The PDK used here is ASAP7 with modified .lib files: the timing, capacitance and power values were changed, while the .lef, .gds and wire RC files are unchanged. All results below are for the modified .lib, and differ from what the original PDK gives.

<file path="src/rtl/sync_fifo_rv_if.sv">
// Handshake bundle for sync_fifo_rv: valid-only write stream, ready/valid
// read side, fill level and overflow status.
interface sync_fifo_rv_if #(
   parameter int WIDTH      = 2,
   parameter int DEPTH_LOG2 = 4
);
   logic [WIDTH-1:0]    DIN;
   logic                DIN_DV;
   logic [WIDTH-1:0]    DOUT;
   logic                DOUT_DV;
   logic                DOUT_RDY;
   logic [DEPTH_LOG2:0] COUNT;
   logic                FULL;
   logic                EMPTY;
   logic                OVERFLOW;
   logic                OVF_CLR;
   logic [7:0]          DROP_CNT;

   // Producer/consumer side.
   modport master (
      output DIN, DIN_DV, DOUT_RDY, OVF_CLR,
      input  DOUT, DOUT_DV, COUNT, FULL, EMPTY, OVERFLOW, DROP_CNT
   );

   // FIFO side.
   modport slave (
      input  DIN, DIN_DV, DOUT_RDY, OVF_CLR,
      output DOUT, DOUT_DV, COUNT, FULL, EMPTY, OVERFLOW, DROP_CNT
   );
endinterface

</file>
<file path="src/rtl/sync_fifo_rv.sv">
// Single-clock first-word-fall-through FIFO: valid-only input stream,
// ready/valid output, fill level, sticky overflow and saturating drop count.
module sync_fifo_rv #(
   parameter int WIDTH      = 2,
   parameter int DEPTH_LOG2 = 4
) (
   input  logic          CLK,
   input  logic          RST,
   sync_fifo_rv_if.slave bus
);
   localparam int                    DEPTH    = 1 << DEPTH_LOG2;
   localparam logic [DEPTH_LOG2:0]   CNT_ONE  = (DEPTH_LOG2+1)'(1);
   localparam logic [DEPTH_LOG2:0]   CNT_FULL = (DEPTH_LOG2+1)'(DEPTH);
   localparam logic [DEPTH_LOG2-1:0] PTR_ONE  = DEPTH_LOG2'(1);
   localparam logic [7:0]            DROP_ONE = 8'h01;
   localparam logic [7:0]            DROP_MAX = 8'hFF;

   logic [WIDTH-1:0]      mem_reg [DEPTH];
   logic [DEPTH_LOG2-1:0] wp_reg;
   logic [DEPTH_LOG2-1:0] rp_reg;
   logic [DEPTH_LOG2:0]   count_reg;
   logic [DEPTH_LOG2:0]   count_next;
   logic                  overflow_reg;
   logic                  overflow_next;
   logic [7:0]            drop_cnt_reg;
   logic [7:0]            drop_cnt_next;

   logic full;
   logic empty;
   logic push;
   logic pop;
   logic drop;

   assign full  = (count_reg == CNT_FULL);
   assign empty = (count_reg == '0);
   assign pop   = !empty && bus.DOUT_RDY;
   // A pop in the same cycle frees the slot, so a full FIFO still accepts.
   assign push  = bus.DIN_DV && (!full || pop);
   assign drop  = bus.DIN_DV && full && !pop;

   always_comb begin
      count_next = count_reg;
      if (push && !pop) begin
         count_next = count_reg + CNT_ONE;
      end else if (pop && !push) begin
         count_next = count_reg - CNT_ONE;
      end
   end

   // A drop coinciding with a clear restarts the count at one.
   always_comb begin
      overflow_next = overflow_reg;
      drop_cnt_next = drop_cnt_reg;
      if (drop) begin
         overflow_next = 1'b1;
         if (bus.OVF_CLR) begin
            drop_cnt_next = DROP_ONE;
         end else if (drop_cnt_reg != DROP_MAX) begin
            drop_cnt_next = drop_cnt_reg + DROP_ONE;
         end
      end else if (bus.OVF_CLR) begin
         overflow_next = 1'b0;
         drop_cnt_next = '0;
      end
   end

   always_ff @(posedge CLK) begin
      if (RST) begin
         wp_reg       <= '0;
         rp_reg       <= '0;
         count_reg    <= '0;
         overflow_reg <= 1'b0;
         drop_cnt_reg <= '0;
      end else begin
         if (push) begin
            wp_reg <= wp_reg + PTR_ONE;
         end
         if (pop) begin
            rp_reg <= rp_reg + PTR_ONE;
         end
         count_reg    <= count_next;
         overflow_reg <= overflow_next;
         drop_cnt_reg <= drop_cnt_next;
      end
   end

   // Storage is left uninitialised by reset; only the pointers are cleared.
   always_ff @(posedge CLK) begin
      if (push && !RST) begin
         mem_reg[wp_reg] <= bus.DIN;
      end
   end

   assign bus.DOUT     = empty ? '0 : mem_reg[rp_reg];
   assign bus.DOUT_DV  = !empty;
   assign bus.COUNT    = count_reg;
   assign bus.FULL     = full;
   assign bus.EMPTY    = empty;
   assign bus.OVERFLOW = overflow_reg;
   assign bus.DROP_CNT = drop_cnt_reg;
endmodule
</file>
<file path="src/flat_wrapper.sv">
// flat-port wrapper written by rule: the top's interface ports become plain ports
module sync_fifo_rv_flat 
#(
   parameter int WIDTH      = 2,
   parameter int DEPTH_LOG2 = 4
)
  (CLK, RST, bus_DIN, bus_DIN_DV, bus_DOUT_RDY, bus_OVF_CLR, bus_DOUT, bus_DOUT_DV, bus_COUNT, bus_FULL, bus_EMPTY, bus_OVERFLOW, bus_DROP_CNT);
  sync_fifo_rv_if #(.WIDTH(WIDTH), .DEPTH_LOG2(DEPTH_LOG2)) bus_i ();
  input  logic CLK;
  input  logic RST;
  input wire logic [$bits(bus_i.DIN)-1:0] bus_DIN;
  input wire logic [$bits(bus_i.DIN_DV)-1:0] bus_DIN_DV;
  input wire logic [$bits(bus_i.DOUT_RDY)-1:0] bus_DOUT_RDY;
  input wire logic [$bits(bus_i.OVF_CLR)-1:0] bus_OVF_CLR;
  output wire logic [$bits(bus_i.DOUT)-1:0] bus_DOUT;
  output wire logic [$bits(bus_i.DOUT_DV)-1:0] bus_DOUT_DV;
  output wire logic [$bits(bus_i.COUNT)-1:0] bus_COUNT;
  output wire logic [$bits(bus_i.FULL)-1:0] bus_FULL;
  output wire logic [$bits(bus_i.EMPTY)-1:0] bus_EMPTY;
  output wire logic [$bits(bus_i.OVERFLOW)-1:0] bus_OVERFLOW;
  output wire logic [$bits(bus_i.DROP_CNT)-1:0] bus_DROP_CNT;
  assign bus_i.DIN = bus_DIN;
  assign bus_i.DIN_DV = bus_DIN_DV;
  assign bus_i.DOUT_RDY = bus_DOUT_RDY;
  assign bus_i.OVF_CLR = bus_OVF_CLR;
  assign bus_DOUT = bus_i.DOUT;
  assign bus_DOUT_DV = bus_i.DOUT_DV;
  assign bus_COUNT = bus_i.COUNT;
  assign bus_FULL = bus_i.FULL;
  assign bus_EMPTY = bus_i.EMPTY;
  assign bus_OVERFLOW = bus_i.OVERFLOW;
  assign bus_DROP_CNT = bus_i.DROP_CNT;
  sync_fifo_rv #(.WIDTH(WIDTH), .DEPTH_LOG2(DEPTH_LOG2)) u_core (.CLK(CLK), .RST(RST), .bus(bus_i));
endmodule
</file>
<file path="config.mk">
export PLATFORM = asap7
export DESIGN_NAME = sync_fifo_rv_flat
export DESIGN_NICKNAME = d
export VERILOG_FILES = /design/src/rtl/sync_fifo_rv_if.sv /design/src/rtl/sync_fifo_rv.sv /design/src/flat_wrapper.sv
export SDC_FILE = /design/constraint.sdc
export NUM_CORES = 1
export LEC_CHECK = 0
export BUFFER_PORTS_ARGS = -buffer_cell BUFx2_ASAP7_75t_R
export CAP_MARGIN = 20
export CORE_ASPECT_RATIO = 1.25
export CORE_UTILIZATION = 65
export CORNER = TC
export CTS_CLUSTER_SIZE = 20
export DETAILED_ROUTE_END_ITERATION = 8
export PLACE_DENSITY = 0.9
export SLEW_MARGIN = 20
export SYNTH_ARGS = -nofsm -noshare
export SYNTH_HDL_FRONTEND = slang
export SYNTH_SLANG_ARGS = --single-unit
export TC_NLDM_LIB_FILES = /design/modified/asap7sc7p5t_AO_RVT_TT_nldm_211120.lib /design/modified/asap7sc7p5t_INVBUF_RVT_TT_nldm_220122.lib /design/modified/asap7sc7p5t_OA_RVT_TT_nldm_211120.lib /design/modified/asap7sc7p5t_SIMPLE_RVT_TT_nldm_211120.lib /design/modified/asap7sc7p5t_SEQ_RVT_TT_nldm_220123.lib
</file>
<file path="constraint.sdc">
# times in ps, capacitances in fF
create_clock -name CLK -period 480 [get_ports CLK]
set_input_delay 96 -clock CLK [delete_from_list [all_inputs] [get_ports CLK]]
set_output_delay 96 -clock CLK [all_outputs]
set_load 5 [all_outputs]
</file>
<file path="asap7_excerpts/config.mk">
# Some lines of asap7/config.mk
# The design's config.mk overrides what is set with ?=.
export DONT_USE_CELLS          = *x1p*_ASAP7* *xp*_ASAP7*
export DONT_USE_CELLS          += SDF* ICG*
export IO_PLACER_H             ?= M4
export IO_PLACER_V             ?= M5
export PLACE_DENSITY ?= 0.60
export MIN_ROUTING_LAYER       ?= M2
export MIN_CLK_ROUTING_LAYER   ?= M4
export MAX_ROUTING_LAYER       ?= M7
</file>
<file path="asap7_excerpts/tech.lef">
# Some lines of asap7/lef/asap7_tech_1x_201209.lef
LAYER M2
  TYPE ROUTING ;
  DIRECTION HORIZONTAL ;
  WIDTH 0.018 ;
  PITCH 0.045 0.036 ;
END M2
LAYER M3
  TYPE ROUTING ;
  DIRECTION VERTICAL ;
  PITCH 0.036 ;
  WIDTH 0.018 ;
END M3
LAYER M4
  TYPE ROUTING ;
  DIRECTION HORIZONTAL ;
  PITCH 0.048 ;
  WIDTH 0.024 ;
END M4
LAYER M5
  TYPE ROUTING ;
  DIRECTION VERTICAL ;
  PITCH 0.048 ;
  WIDTH 0.024 ;
END M5
LAYER M6
  TYPE ROUTING ;
  DIRECTION HORIZONTAL ;
  PITCH 0.064 ;
  WIDTH 0.032 ;
END M6
LAYER M7
  TYPE ROUTING ;
  DIRECTION VERTICAL ;
  PITCH 0.064 ;
  WIDTH 0.032 ;
  TYPE ROUTING ;
  DIRECTION VERTICAL ;
END M7
# Some lines of asap7/lef/asap7sc7p5t_28_R_1x_220121a.lef
SITE asap7sc7p5t
  CLASS CORE ;
  SIZE 0.054 BY 0.270 ;
END asap7sc7p5t
</file>
<file path="asap7_excerpts/setRC.tcl">
# Some lines of asap7/setRC.tcl
# kohm/um and fF/um, for estimates until the routed wires are extracted.
set_layer_rc -layer M2 -resistance 4.62311E-02 -capacitance 1.84542E-01
set_layer_rc -layer M3 -resistance 3.63251E-02 -capacitance 1.53955E-01
set_layer_rc -layer M4 -resistance 2.03083E-02 -capacitance 1.89434E-01
set_layer_rc -layer M5 -resistance 1.93005E-02 -capacitance 1.71593E-01
set_layer_rc -layer M6 -resistance 1.18619E-02 -capacitance 1.76146E-01
set_layer_rc -layer M7 -resistance 1.25311E-02 -capacitance 1.47030E-01
set_wire_rc -signal -resistance 3.23151E-02 -capacitance 1.73323E-01
set_wire_rc -clock -resistance 5.13971E-02 -capacitance 1.44549E-01
</file>
<file path="asap7_excerpts/modified/cells.lib">
/* modified .lib: these are not the original PDK's values */
/* Excerpt of the modified library that the flow read. Cells: for some kinds of gate, the type with
   the most total area after synthesis (run 1). It also covers part of the worst setup path after
   layout (run 1). Some of that path's arcs have their delay table, with only the index points near
   the path's slews and loads. Of an arc's conditions, only those that set its delay on the path are
   kept. Further tables are examples, with their first few index points only. All files have the
   units and conditions of the first. Everything else is left out. */
/* /design/modified/asap7sc7p5t_AO_RVT_TT_nldm_211120.lib (modified) */
library (asap7sc7p5t_AO_RVT_TT_nldm_211120) {
  delay_model : table_lookup;
  capacitive_load_unit (1,ff);
  leakage_power_unit : "1pW";
  time_unit : "1ps";
  voltage_unit : "1V";
  nom_voltage : 0.7;
  lu_table_template (delay_template_7x7_x1) {
    variable_1 : input_net_transition;
    variable_2 : total_output_net_capacitance;
  }
  power_lut_template (power_template_7x7_x1) {
    variable_1 : input_transition_time;
    variable_2 : total_output_net_capacitance;
  }
  cell (AO21x1_ASAP7_75t_R) {
    area : 0.08748;
    leakage_power () {
      value : 117.693;
    }
    pin (Y) {
      direction : output;
      function : "(A1 * A2) + (B)";
      timing () {
        related_pin : "A1";
        timing_sense : positive_unate;
        timing_type : combinational;
        cell_rise (delay_template_7x7_x1) {
          index_1 ("20, 40, 80, 160");
          index_2 ("2.88, 5.76, 11.52, 23.04");
          values ( \
            "27.2622, 37.9762, 59.1451, 101.373", \
            "30.3927, 41.1956, 62.3661, 104.582", \
            "34.7247, 45.5622, 66.9101, 109.202", \
            "40.7216, 51.5723, 72.8302, 115.121" \
          );
        }
      }
      internal_power () {
        related_pin : "B";
        when : "(!A1 * !A2)";
        rise_power (power_template_7x7_x1) {
          index_1 ("5, 10, 20");
          index_2 ("0.72, 1.44");
          values ( \
            "0.082879, 0.0862033", \
            "0.0794678, 0.0826043", \
            "0.0761255, 0.078769" \
          );
        }
      }
    }
    pin (A1) {
      direction : input;
      capacitance : 0.572706;
    }
    pin (A2) {
      direction : input;
      capacitance : 0.587121;
    }
    pin (B) {
      direction : input;
      capacitance : 0.587859;
    }
  }
}
/* /design/modified/asap7sc7p5t_INVBUF_RVT_TT_nldm_220122.lib (modified) */
library (asap7sc7p5t_INVBUF_RVT_TT_nldm_211120) {
  lu_table_template (delay_template_7x7_x1) {
    variable_1 : input_net_transition;
    variable_2 : total_output_net_capacitance;
  }
  cell (BUFx2_ASAP7_75t_R) {
    area : 0.0729;
    leakage_power () {
      value : 118.691;
    }
    pin (Y) {
      direction : output;
      function : "A";
      timing () {
        related_pin : "A";
        timing_sense : positive_unate;
        timing_type : combinational;
        cell_rise (delay_template_7x7_x1) {
          index_1 ("5, 10, 20");
          index_2 ("1.44, 2.88, 5.76");
          values ( \
            "10.2835, 12.2968, 15.9249", \
            "11.3629, 13.334, 17.0285", \
            "13.3246, 15.309, 18.9211" \
          );
        }
      }
    }
    pin (A) {
      direction : input;
      capacitance : 0.480851;
    }
  }
  cell (INVx1_ASAP7_75t_R) {
    area : 0.04374;
    leakage_power () {
      value : 28.1373;
    }
    pin (Y) {
      direction : output;
      function : "!A";
      timing () {
        related_pin : "A";
        timing_sense : negative_unate;
        timing_type : combinational;
        cell_rise (delay_template_7x7_x1) {
          index_1 ("5, 10");
          index_2 ("0.72, 1.44, 2.88");
          values ( \
            "5.11129, 7.28253, 11.5259", \
            "6.43753, 8.59577, 12.8115" \
          );
        }
      }
    }
    pin (A) {
      direction : input;
      capacitance : 0.613729;
    }
  }
}
/* /design/modified/asap7sc7p5t_OA_RVT_TT_nldm_211120.lib (modified) */
library (asap7sc7p5t_OA_RVT_TT_nldm_211120) {
  lu_table_template (delay_template_7x7_x1) {
    variable_1 : input_net_transition;
    variable_2 : total_output_net_capacitance;
  }
  power_lut_template (power_template_7x7_x1) {
    variable_1 : input_transition_time;
    variable_2 : total_output_net_capacitance;
  }
  cell (OA211x2_ASAP7_75t_R) {
    area : 0.11664;
    leakage_power () {
      value : 152.108;
    }
    pin (Y) {
      direction : output;
      function : "(A1 * B * C) + (A2 * B * C)";
      timing () {
        related_pin : "A2";
        timing_sense : positive_unate;
        timing_type : combinational;
        cell_fall (delay_template_7x7_x1) {
          index_1 ("10, 20");
          index_2 ("1.44, 2.88");
          values ( \
            "21.7054, 24.3181", \
            "23.6237, 26.2335" \
          );
        }
      }
      internal_power () {
        related_pin : "C";
        when : "(!A1 * A2 * B)";
        rise_power (power_template_7x7_x1) {
          index_1 ("5, 10, 20");
          index_2 ("1.44, 2.88, 5.76");
          values ( \
            "0.16603, 0.171484, 0.178452", \
            "0.164291, 0.169868, 0.177314", \
            "0.163053, 0.168202, 0.1752" \
          );
        }
      }
    }
    pin (A1) {
      direction : input;
      capacitance : 0.449045;
    }
    pin (A2) {
      direction : input;
      capacitance : 0.475555;
    }
    pin (B) {
      direction : input;
      capacitance : 0.362307;
    }
    pin (C) {
      direction : input;
      capacitance : 0.372098;
    }
  }
}
/* /design/modified/asap7sc7p5t_SIMPLE_RVT_TT_nldm_211120.lib (modified) */
library (asap7sc7p5t_SIMPLE_RVT_TT_nldm_211120) {
  lu_table_template (delay_template_7x7_x1) {
    variable_1 : input_net_transition;
    variable_2 : total_output_net_capacitance;
  }
  cell (AND3x1_ASAP7_75t_R) {
    area : 0.08748;
    leakage_power () {
      value : 66.5016;
    }
    pin (Y) {
      direction : output;
      function : "(A * B * C)";
    }
    pin (A) {
      direction : input;
      capacitance : 0.507189;
    }
    pin (B) {
      direction : input;
      capacitance : 0.475593;
    }
    pin (C) {
      direction : input;
      capacitance : 0.474969;
    }
  }
  cell (AND4x1_ASAP7_75t_R) {
    area : 0.10206;
    pin (Y) {
      direction : output;
      function : "(A * B * C * D)";
      timing () {
        related_pin : "A";
        timing_sense : positive_unate;
        timing_type : combinational;
        cell_rise (delay_template_7x7_x1) {
          index_1 ("20, 40, 80");
          index_2 ("2.88, 5.76, 11.52, 23.04");
          values ( \
            "37.9782, 49.2602, 70.5499, 112.452", \
            "42.8027, 54.1354, 75.4523, 117.359", \
            "49.5859, 61.1978, 82.753, 124.678" \
          );
        }
      }
    }
    pin (A) {
      direction : input;
      capacitance : 0.511373;
    }
    pin (B) {
      direction : input;
      capacitance : 0.475168;
    }
    pin (C) {
      direction : input;
      capacitance : 0.472401;
    }
    pin (D) {
      direction : input;
      capacitance : 0.48829;
    }
  }
  cell (FAx1_ASAP7_75t_R) {
    area : 0.20412;
    leakage_power () {
      value : 129.435;
    }
    pin (CON) {
      direction : output;
      function : "(!A * !B) + (!A * !CI) + (!B * !CI)";
      timing () {
        related_pin : "CI";
        timing_sense : negative_unate;
        timing_type : combinational;
        when : "(!A * B)";
        cell_rise (delay_template_7x7_x1) {
          index_1 ("5, 10");
          index_2 ("0.72, 1.44, 2.88");
          values ( \
            "11.1175, 14.6153, 21.4679", \
            "12.0434, 15.5266, 22.3849" \
          );
        }
      }
    }
    pin (SN) {
      direction : output;
      function : "(A * B * !CI) + (A * !B * CI) + (!A * B * CI) + (!A * !B * !CI)";
    }
    pin (A) {
      direction : input;
      capacitance : 1.6808;
    }
    pin (B) {
      direction : input;
      capacitance : 1.83697;
    }
    pin (CI) {
      direction : input;
      capacitance : 1.3749;
    }
  }
  cell (NAND2x1_ASAP7_75t_R) {
    area : 0.08748;
    leakage_power () {
      value : 80.2872;
    }
    pin (Y) {
      direction : output;
      function : "(!A) + (!B)";
      timing () {
        related_pin : "B";
        timing_sense : negative_unate;
        timing_type : combinational;
        cell_fall (delay_template_7x7_x1) {
          index_1 ("10, 20, 40");
          index_2 ("0.72, 1.44, 2.88");
          values ( \
            "4.64193, 5.85646, 8.21626", \
            "5.82301, 7.47202, 10.115", \
            "7.35511, 9.63254, 13.2052" \
          );
        }
      }
    }
    pin (A) {
      direction : input;
      capacitance : 0.70303;
    }
    pin (B) {
      direction : input;
      capacitance : 0.703135;
    }
  }
  cell (NOR2x1_ASAP7_75t_R) {
    area : 0.08748;
    leakage_power () {
      value : 97.6547;
    }
    pin (Y) {
      direction : output;
      function : "(!A * !B)";
      timing () {
        related_pin : "B";
        timing_sense : negative_unate;
        timing_type : combinational;
        cell_fall (delay_template_7x7_x1) {
          index_1 ("80, 160, 320");
          index_2 ("2.88, 5.76, 11.52");
          values ( \
            "29.1367, 40.4232, 57.8649", \
            "39.2521, 54.8551, 78.1017", \
            "52.8588, 74.2545, 105.5" \
          );
        }
      }
    }
    pin (A) {
      direction : input;
      capacitance : 1.0314;
    }
    pin (B) {
      direction : input;
      capacitance : 1.0477;
    }
  }
  cell (OR4x1_ASAP7_75t_R) {
    area : 0.10206;
    leakage_power () {
      value : 107.481;
    }
    pin (Y) {
      direction : output;
      function : "(A) + (B) + (C) + (D)";
      timing () {
        related_pin : "A";
        timing_sense : positive_unate;
        timing_type : combinational;
        cell_rise (delay_template_7x7_x1) {
          index_1 ("5, 10");
          index_2 ("0.72, 1.44, 2.88");
          values ( \
            "13.6315, 16.7278, 22.6091", \
            "15.3433, 18.425, 24.3117" \
          );
        }
      }
    }
    pin (A) {
      direction : input;
      capacitance : 0.459055;
    }
    pin (B) {
      direction : input;
      capacitance : 0.424928;
    }
    pin (C) {
      direction : input;
      capacitance : 0.421788;
    }
    pin (D) {
      direction : input;
      capacitance : 0.436769;
    }
  }
  cell (XNOR2x2_ASAP7_75t_R) {
    area : 0.16038;
    leakage_power () {
      value : 201.056;
    }
    pin (Y) {
      direction : output;
      function : "(A * B) + (!A * !B)";
      timing () {
        related_pin : "A";
        timing_sense : positive_unate;
        timing_type : combinational;
        when : "B";
        cell_rise (delay_template_7x7_x1) {
          index_1 ("5, 10, 20");
          index_2 ("1.44, 2.88");
          values ( \
            "15.4174, 18.0193", \
            "16.2303, 18.8319", \
            "17.8131, 20.4061" \
          );
        }
      }
    }
    pin (A) {
      direction : input;
      capacitance : 0.992108;
    }
    pin (B) {
      direction : input;
      capacitance : 0.959155;
    }
  }
}
/* /design/modified/asap7sc7p5t_SEQ_RVT_TT_nldm_220123.lib (modified) */
library (asap7sc7p5t_SEQ_RVT_TT_nldm_220123) {
  lu_table_template (delay_template_7x7) {
    variable_1 : input_net_transition;
    variable_2 : total_output_net_capacitance;
  }
  power_lut_template (passive_power_template_7x1) {
    variable_1 : input_transition_time;
  }
  cell (DFFHQNx1_ASAP7_75t_R) {
    area : 0.2916;
    leakage_power () {
      value : 195.276;
    }
    pin (QN) {
      direction : output;
      function : "IQN";
      timing () {
        related_pin : "CLK";
        timing_sense : non_unate;
        timing_type : rising_edge;
        cell_rise (delay_template_7x7) {
          index_1 ("10, 20, 40");
          index_2 ("2.88, 5.76, 11.52");
          values ( \
            "55.8993, 68.0076, 89.5152", \
            "58.8648, 70.9741, 92.4815", \
            "63.7867, 75.8921, 97.4119" \
          );
        }
      }
    }
    pin (CLK) {
      direction : input;
      capacitance : 0.346557;
      internal_power () {
        when : "(!D * !QN)";
        fall_power (passive_power_template_7x1) {
          index_1 ("5, 10, 20");
          values ( \
            "0.539407, 0.536181, 0.530636" \
          );
        }
      }
    }
    pin (D) {
      direction : input;
      capacitance : 0.40794;
    }
    ff (IQN,IQNN) {
      clocked_on : "CLK";
      next_state : "!D";
    }
  }
}
</file>
(results with the modified .lib)
[Cells and area after synthesis (run 1), for the excerpt's cell types]
Instances and area
  DFFHQNx1: count 58, area of all instances 16.913 um^2
  AO21x1: count 39, area of all instances 3.412 um^2
  OA211x2: count 22, area of all instances 2.566 um^2
  NAND2x1: count 29, area of all instances 2.537 um^2
  AND3x1: count 26, area of all instances 2.274 um^2
  INVx1: count 50, area of all instances 2.187 um^2
  AND4x1: count 20, area of all instances 2.041 um^2
  BUFx2: count 17, area of all instances 1.239 um^2
  OR4x1: count 10, area of all instances 1.021 um^2
  NOR2x1: count 11, area of all instances 0.962 um^2
  XNOR2x2: count 2, area of all instances 0.321 um^2
  FAx1: count 1, area of all instances 0.204 um^2
  other types (23): count 88, area of all instances 10.060 um^2
  total: count 373, area of all instances 45.737 um^2

[Slew, load and delay along the final worst setup path (run 1)]
Loads are pin plus wire capacitance. Wire resistance can move a delay away from a plain table lookup.
Launch
  path kind: reg2reg
  clock arrival at the launching flip-flop: 32.8 ps
Arcs
  DFFHQNx1: pins CLK to QN, edges rise to rise, input wire delay 0.0 ps, input slew 16.1 ps, fanout 6, load capacitance 5.56 fF, arc delay 68.6 ps
  AND4x1: pins A to Y, edges rise to rise, input wire delay 0.8 ps, input slew 55.6 ps, fanout 11, load capacitance 8.64 fF, arc delay 67.2 ps
  AO21x1: pins A1 to Y, edges rise to rise, input wire delay 0.5 ps, input slew 78.9 ps, fanout 16, load capacitance 10.79 fF, arc delay 63.5 ps
  NOR2x1: pins B to Y, edges rise to fall, input wire delay 0.9 ps, input slew 95.8 ps, fanout 2, load capacitance 2.92 fF, arc delay 31.2 ps
  MAJx2: pins C to Y, edges fall to fall, input wire delay 0.2 ps, input slew 34.5 ps, fanout 1, load capacitance 1.56 fF, arc delay 21.4 ps
  FAx1: pins CI to CON, edges fall to rise, input wire delay 0.1 ps, input slew 8.1 ps, fanout 2, load capacitance 1.47 fF, arc delay 15.3 ps
  NAND2x1: pins B to Y, edges rise to fall, input wire delay 0.1 ps, input slew 29.6 ps, fanout 1, load capacitance 0.83 fF, arc delay 6.8 ps
  AO21x1: pins B to Y, edges fall to fall, input wire delay 0.1 ps, input slew 7.7 ps, fanout 2, load capacitance 1.54 fF, arc delay 23.1 ps
  OA211x2: pins A2 to Y, edges fall to fall, input wire delay 0.1 ps, input slew 15.3 ps, fanout 1, load capacitance 0.73 fF, arc delay 21.4 ps
  AO21x1: pins B to Y, edges fall to fall, input wire delay 0.1 ps, input slew 8.6 ps, fanout 1, load capacitance 0.49 fF, arc delay 19.2 ps
At the end point
  data arrival time: 373.7 ps
  data required time: 511.3 ps
  slack: 137.7 ps

(results with the modified .lib)
==> impl_metrics.tcl, run 1 <==
set metrics [dict create \
    syn-num-nets 381 \
    postPlaceCellArea_um2 47.6 \
    avgRoutedWirePerCell_um 1.73 \
    regArea_um2 16.9 \
    p_leak_nw 37.3 \
    finish.cell_count_without_fillers 459 \
    max_freq_ghz 2.92 \
    floorplan.die_area_um2 108 \
    placement_rows 34 \
    max-slew-margin-rel_pct 70.1 \
    ir_worst_vdd_v 0.00228 \
    setup_tns_ps 0 \
    worstSetupPathType "reg -> reg" \
    post_detailed_placement_half_perimeter_wirelength_um 577 \
    cell_variety_after_synth 35 \
    htree_levels 3 \
    tritoncts "done" \
    clock-skew-final_ps 2.96 \
    num-fill-cells 358 \
    hold_path.class "reg -> reg" \
    synth-seq-cells 58 \
    drive_above_1_share_pct 26.6 \
    critPathSlowestCell "DFFHQNx1_ASAP7_75t_R" \
    gp_congestion 0.553 \
    final.min_clock_period_ps 342 \
    hold_slack_ps 54.4 \
    postCtsSetupBuffers 0 \
    cts_sinks 58 \
    finalInstanceArea_um2 49.0 \
    finalMaxSlewViolations 0 \
    cts.hold.buffers_added 0 \
    post_cts_resize_count 0 \
    synth-main-ff-cell "DFFHQNx1_ASAP7_75t_R" \
    synth.cell_area_um2 45.7 \
    max_cap_violations 0 \
    drt_drc_violations_left 0 \
    ys_warn_count 1 \
    timing.critical_path.fanout_max 16 \
    nets 394 \
    io_buffers 25 \
    core_area_um2 68.4 \
    crit_path_start_kind "flop" \
    cts_buffer_depth 2 \
    drt-total-wl_um 794 \
    vias_in_the_first_global_route 3206 \
    io-pin-count 26 \
    powerDensity_nw_per_um2 8120 \
    first_iter_violations 64 \
    final_antenna_net_count 0 \
    via_count 3339 \
    vias_per_cell 7.27 \
    largest_register_ff_count 32 \
    initial_core_util_pct 66.9 \
    synth.avg_cell_area_um2 0.123 \
    rsz0062_at_grt "no" \
    run_status "finished clean" \
    critical_path.cell_chain "AND4x1 > AO21x1 > NOR2x1 > MAJx2 > FAx1 > NAND2x1 > AO21x1 > OA211x2 > AO21x1" \
    grt_first_pass_wirelength_um 1360 \
    numCtsBuffers 9 \
    timing.critical_path.required_ps 511 \
    clk_transition_reported_paths_ps 16 \
    postLayoutCoreUtil_pct 71.7 \
    multi_input_comb_area_um2 24.6 \
    die_width_um 9.50 \
    postSynth.asyncResetShare_pct 0 \
    synth_area_leaders "DFFHQNx1_ASAP7_75t_R (37%), AO21x1_ASAP7_75t_R (7.5%), OA211x2_ASAP7_75t_R (5.6%)" \
    antenna-diode-count 0 \
    synth.yosys.seq_area_share_pct 37.0 \
    drt_first_pass_iters 4 \
    globalRouteOverflowTotal 0 \
    number_of_endpoints_with_negative_hold_slack_in_the_final_report 0 \
    groute.usage.overall_pct 9.76 \
    cp.arrival_ps 374 \
    maximum_number_of_pins_on_one_net_before_global_route_repair 39 \
    worstSkewPairLatency_ps 33 \
    min_period_over_period_pct 71.3 \
    tightest_slew_ps 95.8 \
    clk_root_buffer_cell "BUFx2_ASAP7_75t_R" \
    syn_to_final_growth_pct 7.17 \
    crit_path_frequent_cell "AO21x1_ASAP7_75t_R" \
    placedCellCount 443 \
    post-synth-top-area-cell "DFFHQNx1_ASAP7_75t_R" \
    finalSetupViolCount 0 \
    synth_top_area_share_pct 37.0 \
    cp_slowest_stage_delay_ps 69 \
    floorplan.die.height_um 11.4 \
    synthesis.instances 373 \
    critPathCaptureType "flop" \
]
layout make-up:
cell class | instances | share of cell area [%]
Multi-Input combinational cell | 240 | 50.1
Sequential cell | 58 | 34.5
Tap cell | 68 | 4.05
Timing Repair Buffer | 27 | 4.07
Clock buffer | 13 | 2.44
Inverter | 50 | 4.46
Clock inverter | 3 | 0.387
Yosys cell counts, types with 2 or more instances:
library cell	count
AOI21x1_ASAP7_75t_R	13
AO31x2_ASAP7_75t_R	2
XNOR2x2_ASAP7_75t_R	2
OR3x1_ASAP7_75t_R	6
BUFx6f_ASAP7_75t_R	2
OR2x2_ASAP7_75t_R	4
OR5x1_ASAP7_75t_R	7
OA33x2_ASAP7_75t_R	4
AND2x2_ASAP7_75t_R	18
AO21x1_ASAP7_75t_R	39
AND3x1_ASAP7_75t_R	26
AND4x1_ASAP7_75t_R	20
OAI21x1_ASAP7_75t_R	7
AOI211x1_ASAP7_75t_R	3
INVx1_ASAP7_75t_R	50
BUFx2_ASAP7_75t_R	17
NAND3x1_ASAP7_75t_R	2
NAND2x1_ASAP7_75t_R	29
OA211x2_ASAP7_75t_R	22
BUFx3_ASAP7_75t_R	5
DFFHQNx1_ASAP7_75t_R	58
OR4x1_ASAP7_75t_R	10
OA21x2_ASAP7_75t_R	4
NOR2x1_ASAP7_75t_R	11
AND5x1_ASAP7_75t_R	2
cells by family after synthesis:
group / count (synthesis) / synth area share [%]
compound gates: 97 / 23.3
buf+inv: 75 / 9.34
simple gates: 138 / 28.6
flops: 58 / 37.0
xor+xnor: 3 / 1.05
fa+ha+maj: 2 / 0.733
cells in the final DEF, fill, tap and decap left out, types with 2 or more instances in the layout:
cell type,synthesis,layout
INVx1_ASAP7_75t_R,50,50
AOI21x1_ASAP7_75t_R,13,13
BUFx2_ASAP7_75t_R,17,35
OR5x1_ASAP7_75t_R,7,7
OR3x1_ASAP7_75t_R,6,6
OR2x2_ASAP7_75t_R,4,4
OA33x2_ASAP7_75t_R,4,4
AND5x1_ASAP7_75t_R,2,2
AO31x2_ASAP7_75t_R,2,2
NAND3x1_ASAP7_75t_R,2,2
AOI211x1_ASAP7_75t_R,3,3
BUFx6f_ASAP7_75t_R,2,2
BUFx3_ASAP7_75t_R,5,2
XNOR2x2_ASAP7_75t_R,2,2
OAI21x1_ASAP7_75t_R,7,7
NOR2x1_ASAP7_75t_R,11,11
AND3x1_ASAP7_75t_R,26,26
OA21x2_ASAP7_75t_R,4,4
INVx2_ASAP7_75t_R,0,2
AO21x1_ASAP7_75t_R,39,39
DFFHQNx1_ASAP7_75t_R,58,58
AND2x2_ASAP7_75t_R,18,18
NAND2x1_ASAP7_75t_R,29,29
OA211x2_ASAP7_75t_R,22,22
OR4x1_ASAP7_75t_R,10,10
AND4x1_ASAP7_75t_R,20,20
routing by layer:
metal  wire, um  vias to the layer above  global-route usage, %
M1            -                     1336                      -
M2          277                     1764                   19.0
M3          418                      211                   21.5
M4           74                       28                   3.62
M5           23                        0                   3.12
M6            0                        0                      0
M7            0                        -                      0
critical path: cells and delay by family, from the launching register on:
| family | cells | cell delay (ps) |
|---|---|---|
| flip-flops | 1 | 69 |
| adder cells (fa/ha/maj) | 2 | 37 |
| AO/OA/AOI/OAI | 4 | 127 |
| AND/OR/NAND/NOR | 3 | 105 |
report_power, final:
group	internal [mW]	total, mW	switching, mW	leakage (nW)
Sequential	0.161	0.178	0.0169	10.9
Clock	0.0375	0.0808	0.0433	1.26
Combinational	0.0539	0.139	0.0850	25.1
Total	0.253	0.398	0.145	37.3
worst paths after layout:
path	start	end	slack (ps)	cells after the start
hold / removal	u_core.rp_reg[2]$_SDFFE_PP0P_	flop	54	2
setup / recovery	u_core.bus.COUNT[2]$_SDFFE_PP0P_	u_core.bus.COUNT[3]$_SDFFE_PP0P_	138	9
setup reg to reg	u_core.bus.COUNT[2]$_SDFFE_PP0P_	u_core.bus.COUNT[3]$_SDFFE_PP0P_	138	9
hold reg to reg	u_core.rp_reg[2]$_SDFFE_PP0P_	flop	54	2
metrics by stage:
step / worst slack (ps) / total power [mW]
final: 138 / 0.398
after global routing: 127 / 0.410
after CTS: 140 / 0.398
after detailed placement: 141 / 0.320
after global placement: 146 / 0.318
after floorplan: 177 / 0.305
Note: power is estimated with default switching activity, not from simulation.
==> inputs of run 2 (changes only) <==
- CORE_UTILIZATION: 65 -> 60
- PLACE_DENSITY: 0.9 -> 0.84
- clock period: 480 -> 350 ps (I/O delays scaled with it)
(results with the modified .lib)
==> impl_metrics.tcl, run 2 (synthesis results as in run 1) <==
set metrics [dict create \
    postLayoutSetupSlackWorst_ps 62.9 \
    worst_r2r_path_depth 10 \
    final.min_clock_period_ps 287 \
    nets 398 \
    avgRoutedWirePerCell_um 1.68 \
    finish.cell_count_without_fillers 465 \
    drive_above_1_share_pct 27.3 \
    drt_drc_violations_left 0 \
    core_area_um2 73.5 \
    power.switching_fraction_pct 37.9 \
    gp_congestion 0.556 \
    post_detailed_placement_half_perimeter_wirelength_um 590 \
    clkPwrFrac_pct 16.8 \
    hold_slack_ps 47.4 \
    clk_root_buffer_cell "BUFx2_ASAP7_75t_R" \
    power_switching_uw 202 \
    htree_levels 3 \
    cp.arrival_ps 217 \
    finalSetupViolCount 0 \
    rrSetupSlack_ps 65 \
    timing.critical_path.fanout_max 9 \
    tightest_slew_ps 119 \
    grt_first_pass_wirelength_um 1300 \
    critical_path.reg2reg.startpoint "u_core.bus.COUNT[0]$_SDFFE_PP0P_" \
    first_iter_violations 31 \
    placement_rows 35 \
    max-slew-margin-rel_pct 62.7 \
    drt_first_pass_iters 3 \
    drt-total-wl_um 782 \
    tritoncts "done" \
    clk_transition_reported_paths_ps 16 \
    post_cts_resize_count 0 \
    critPathCaptureType "output port" \
    placedCellCount 449 \
    detailedPlace.worstSlack_ps 65.0 \
    crit_path_start_kind "flop" \
    rsz0062_at_grt "no" \
    groute.usage.overall_pct 8.55 \
    min_delay_path_depth 2 \
    powerDensity_nw_per_um2 10900 \
    cts_sinks 58 \
    hold_path.class "in -> reg" \
    vias_in_the_first_global_route 3080 \
    min_period_over_period_pct 82.0 \
    mostFrequentLayoutCells "DFFHQNx1_ASAP7_75t_R (58), INVx1_ASAP7_75t_R (50), AO21x1_ASAP7_75t_R (39)" \
    timing.critical_path.required_ps 280 \
    most_common_cell_after_layout_fill_and_taps_aside "DFFHQNx1_ASAP7_75t_R" \
    initial_core_util_pct 62.2 \
    postCtsSetupBuffers 0 \
    antenna-diode-count 0 \
    via_count 3291 \
    run_status "finished clean" \
    worstSetupPathType "reg -> out" \
    cts.hold.buffers_added 0 \
    max_freq_ghz 3.48 \
    numCtsBuffers 9 \
    largest_register_ff_count 32 \
    r2r-end "u_core.bus.COUNT[3]$_SDFFE_PP0P_" \
    io_buffers 25 \
    floorplan.die.height_um 11.8 \
    power.internal_uw 331 \
    finalMaxSlewViolations 0 \
    setup_tns_ps 0 \
    p_leak_nw 37.1 \
    setup.worst_path.end "bus_DOUT[0]" \
    maximum_number_of_pins_on_one_net_before_global_route_repair 33 \
    die_width_um 9.81 \
    globalRouteOverflowTotal 0 \
    number_of_endpoints_with_negative_hold_slack_in_the_final_report 0 \
    io-pin-count 26 \
    ir_worst_vdd_v 0.00280 \
    pwr-share-seq_pct 45.9 \
    cts_buffer_depth 2 \
    max_cap_violations 0 \
    postLayoutCoreUtil_pct 66.9 \
    worstSkewPairLatency_ps 33 \
    final_antenna_net_count 0 \
    floorplan.die_area_um2 115 \
    p_comb_share_pct 37.4 \
    vias_per_cell 7.08 \
    syn_to_final_growth_pct 7.43 \
    clock-skew-final_ps 2.81 \
]
run 2: cell count changes in the layout (fill, tap and decap cells not counted):
| cell | change |
|---|---|
| BUFx3_ASAP7_75t_R | +4 |
| BUFx8_ASAP7_75t_R | -1 |
| INVx3_ASAP7_75t_R | +1 |
| INVx2_ASAP7_75t_R | +3 |
| BUFx2_ASAP7_75t_R | -1 |
| BUFx6f_ASAP7_75t_R | -2 |
run 2: power by group through the flow:
stage                     logic (mW)  registers [mW]  clock network, mW
final                          0.200           0.245             0.0894
after global routing           0.209           0.246             0.0961
after CTS                      0.199           0.244             0.0905
after detailed placement       0.199           0.250                  0
after global placement         0.197           0.249                  0
after floorplan                0.173           0.246                  0
run 2: through the flow:
step	area (um2)	power [mW]
after global placement	48.0	0.446
final	49.1	0.534
after global routing	49.1	0.551
after floorplan	45.7	0.418
after CTS	49.1	0.534
after detailed placement	48.0	0.449
run 2: how the worst min path moves through the flow:
| stage | startpoint | to | slack (ps) |
|---|---|---|---|
| floorplan | u_core.rp_reg[2]$_SDFFE_PP0P_ | flop | 51 |
| global placement | u_core.rp_reg[2]$_SDFFE_PP0P_ | u_core.rp_reg[2]$_SDFFE_PP0P_ | 53 |
| CTS | bus_OVF_CLR | u_core.bus.DROP_CNT[7]$_SDFFE_PP0P_ | 46 |
| finish | bus_OVF_CLR | u_core.bus.DROP_CNT[7]$_SDFFE_PP0P_ | 47 |
| detailed placement | u_core.rp_reg[2]$_SDFFE_PP0P_ | flop | 54 |
| global route | bus_OVF_CLR | u_core.bus.DROP_CNT[7]$_SDFFE_PP0P_ | 46 |
run 2: final cells by class:
cell class              instances  area (um2)
inverters                      50        2.19
clock buffers                   9       0.656
well taps                      70        2.04
flip-flops and latches         58        16.9
multi-input cells             240        24.6
repair buffers                 31        2.35
clock inverters                 7       0.437
fillers                       395        24.3
run 2: worst max-delay path: stages, from the launching register on:
cell,delay (ps)
DFFHQNx1_ASAP7_75t_R,69
INVx1_ASAP7_75t_R,25
OA211x2_ASAP7_75t_R,29
OA33x2_ASAP7_75t_R,27
AND3x1_ASAP7_75t_R,16
BUFx2_ASAP7_75t_R,16
run 2: routing by layer:
layer / track usage, % / wire length, um
M7: 0 / 0
M6: 0 / 0
M2: 16.4 / 284
M5: 2.36 / 17
M3: 19.2 / 412
M4: 3.34 / 68
==> inputs of run 3 (changes only) <==
- CORE_UTILIZATION: 60 -> 54
- PLACE_DENSITY: 0.84 -> 0.8
- clock period: 350 -> 245 ps (I/O delays scaled with it)
(results with the modified .lib)
==> impl_metrics.tcl, run 3 (synthesis results as in run 1) <==
set metrics [dict create \
    worstSkewPairLatency_ps 34 \
    p_comb_share_pct 41.9 \
    numCtsBuffers 9 \
    floorplan.die_area_um2 126 \
    finalMaxSlewViolations 0 \
    clk_root_buffer_cell "BUFx2_ASAP7_75t_R" \
    vias_per_cell 6.87 \
    timing.critical_path.max_delay_family "compound AO/OA/AOI/OAI gates" \
    final.min_clock_period_ps 239 \
    run_status "finished clean" \
    finalInstanceArea_um2 51.8 \
    avgRoutedWirePerCell_um 1.74 \
    max_cap_violations 0 \
    maximum_number_of_pins_on_one_net_before_global_route_repair 39 \
    io-pin-count 26 \
    critical_path.cell_chain "BUFx3 > BUFx10 > NAND2x1 > OA211x2 > OA33x2 > AND3x1 > BUFx3" \
    groute.usage.overall_pct 8.67 \
    number_of_endpoints_with_negative_hold_slack_in_the_final_report 0 \
    vias_in_the_first_global_route 3164 \
    cp.arrival_ps 190 \
    antenna-diode-count 0 \
    htree_levels 3 \
    power_switching_uw 301 \
    post_detailed_placement_half_perimeter_wirelength_um 613 \
    worstSetupPathType "reg -> out" \
    power.switching_fraction_pct 36.7 \
    cts.hold.buffers_added 0 \
    critical_path.reg2reg.startpoint "u_core.bus.COUNT[3]$_SDFFE_PP0P_" \
    timing.critical_path.required_ps 196 \
    placement_rows 37 \
    drt_drc_violations_left 0 \
    initial_core_util_pct 56.1 \
    most_common_cell_after_layout_fill_and_taps_aside "DFFHQNx1_ASAP7_75t_R" \
    power.internal_uw 519 \
    num-fill-cells 441 \
    critPathSlowestCell "DFFHQNx1_ASAP7_75t_R" \
    p_leak_nw 41.2 \
    die_width_um 10.2 \
    post-layout-total-power_uw 820 \
    hold_slack_ps 25.9 \
    io_buffers 25 \
    cp_slowest_stage_delay_ps 46 \
    critPathCaptureType "output port" \
    tightest_slew_ps 71.4 \
    final_antenna_net_count 0 \
    powerDensity_nw_per_um2 15800 \
    first_iter_violations 95 \
    floorplan.die.height_um 12.3 \
    crit_path_start_kind "flop" \
    gp_congestion 0.559 \
    min_period_over_period_pct 97.5 \
    pwr-share-seq_pct 41.0 \
    tritoncts "done" \
    cts_buffer_depth 2 \
    ir_worst_vdd_v 0.00393 \
    grt_first_pass_wirelength_um 1390 \
    max-slew-margin-rel_pct 77.7 \
    clock-skew-final_ps 3.29 \
    worst_hold_startpoint "bus_OVF_CLR" \
    drt-total-wl_um 854 \
    mostFrequentLayoutCells "DFFHQNx1_ASAP7_75t_R (58), INVx1_ASAP7_75t_R (50), AO21x1_ASAP7_75t_R (38)" \
    clk_transition_reported_paths_ps 16 \
    setup_tns_ps 0 \
    core_area_um2 81.5 \
    postPlaceCellArea_um2 49.9 \
    number_of_buffers_and_inverters_on_the_critical_path 3 \
    finalSetupViolCount 0 \
    cts_sinks 58 \
    via_count 3374 \
    max_freq_ghz 4.19 \
    timing.critical_path.fanout_max 8 \
    globalRouteOverflowTotal 0 \
    clkPwrFrac_pct 17.0 \
    drt_first_pass_iters 4 \
    postLayoutCoreUtil_pct 63.6 \
    drive_above_1_share_pct 32.1 \
    nets 420 \
    largest_register_ff_count 32 \
    syn_to_final_growth_pct 13.2 \
    crit_path_frequent_cell "BUFx3_ASAP7_75t_R" \
    hold_path.class "in -> reg" \
]
## run 3: changes by cell type in the layout (fill, tap and decap cells not counted), sizes merged
| cell | delta |
|---|---|
| INV | -3 |
| BUF | +25 |
## run 3: area by class of cell
class / count / area (um2) / share of cell area, %
clock buffers: 12 / 0.948 / 1.83
clock inverters: 4 / 0.248 / 0.479
inverters: 50 / 2.19 / 4.22
multi-input cells: 240 / 24.9 / 48.0
flip-flops and latches: 58 / 16.9 / 32.7
well taps: 74 / 2.16 / 4.17
repair buffers: 53 / 4.48 / 8.64
## run 3: timing repair
action                                  4_1_cts  5_1_grt
pin swaps                                     0        2
endpoints found under the setup margin        2        3
gates cloned                                  0        2
setup buffers                                 1        1
gates resized for setup                       1        8
## run 3: power groups by stage
stage | Clock [mW] | Combinational [mW] | Sequential, mW
2_1_floorplan | 0 | 0.257 | 0.351
3_5_place_dp | 0 | 0.326 | 0.343
5_1_grt | 0.152 | 0.357 | 0.338
4_1_cts | 0.141 | 0.331 | 0.335
6_report | 0.140 | 0.344 | 0.337
3_3_place_gp | 0 | 0.323 | 0.343
## run 3: final timing paths
path	depth (start not counted)	to	slack, ps
worst max-delay path	7	bus_DOUT[0]	6
worst min-delay path	2	u_core.bus.DROP_CNT[7]$_SDFFE_PP0P_	26
worst max register to register	8	u_core.bus.COUNT[3]$_SDFFE_PP0P_	6
worst min register to register	2	flop	56
## run 3: per-stage QoR
| step | worst slack (ps) | cells |
|---|---|---|
| finish | 6.11 | 491 |
| global route | -0.645 | 491 |
| detailed placement | 2.37 | 471 |
| floorplan | -18.5 | 373 |
| global placement | 9.72 | 471 |
| CTS | 0.575 | 488 |
## run 3: metal layers
| layer | global-route usage [%] | routed length [um] |
|---|---|---|
| M7 | 0 | 0 |
| M6 | 0 | 0 |
| M5 | 2.97 | 27 |
| M4 | 3.64 | 78 |
| M3 | 18.2 | 453 |
| M2 | 17.4 | 294 |
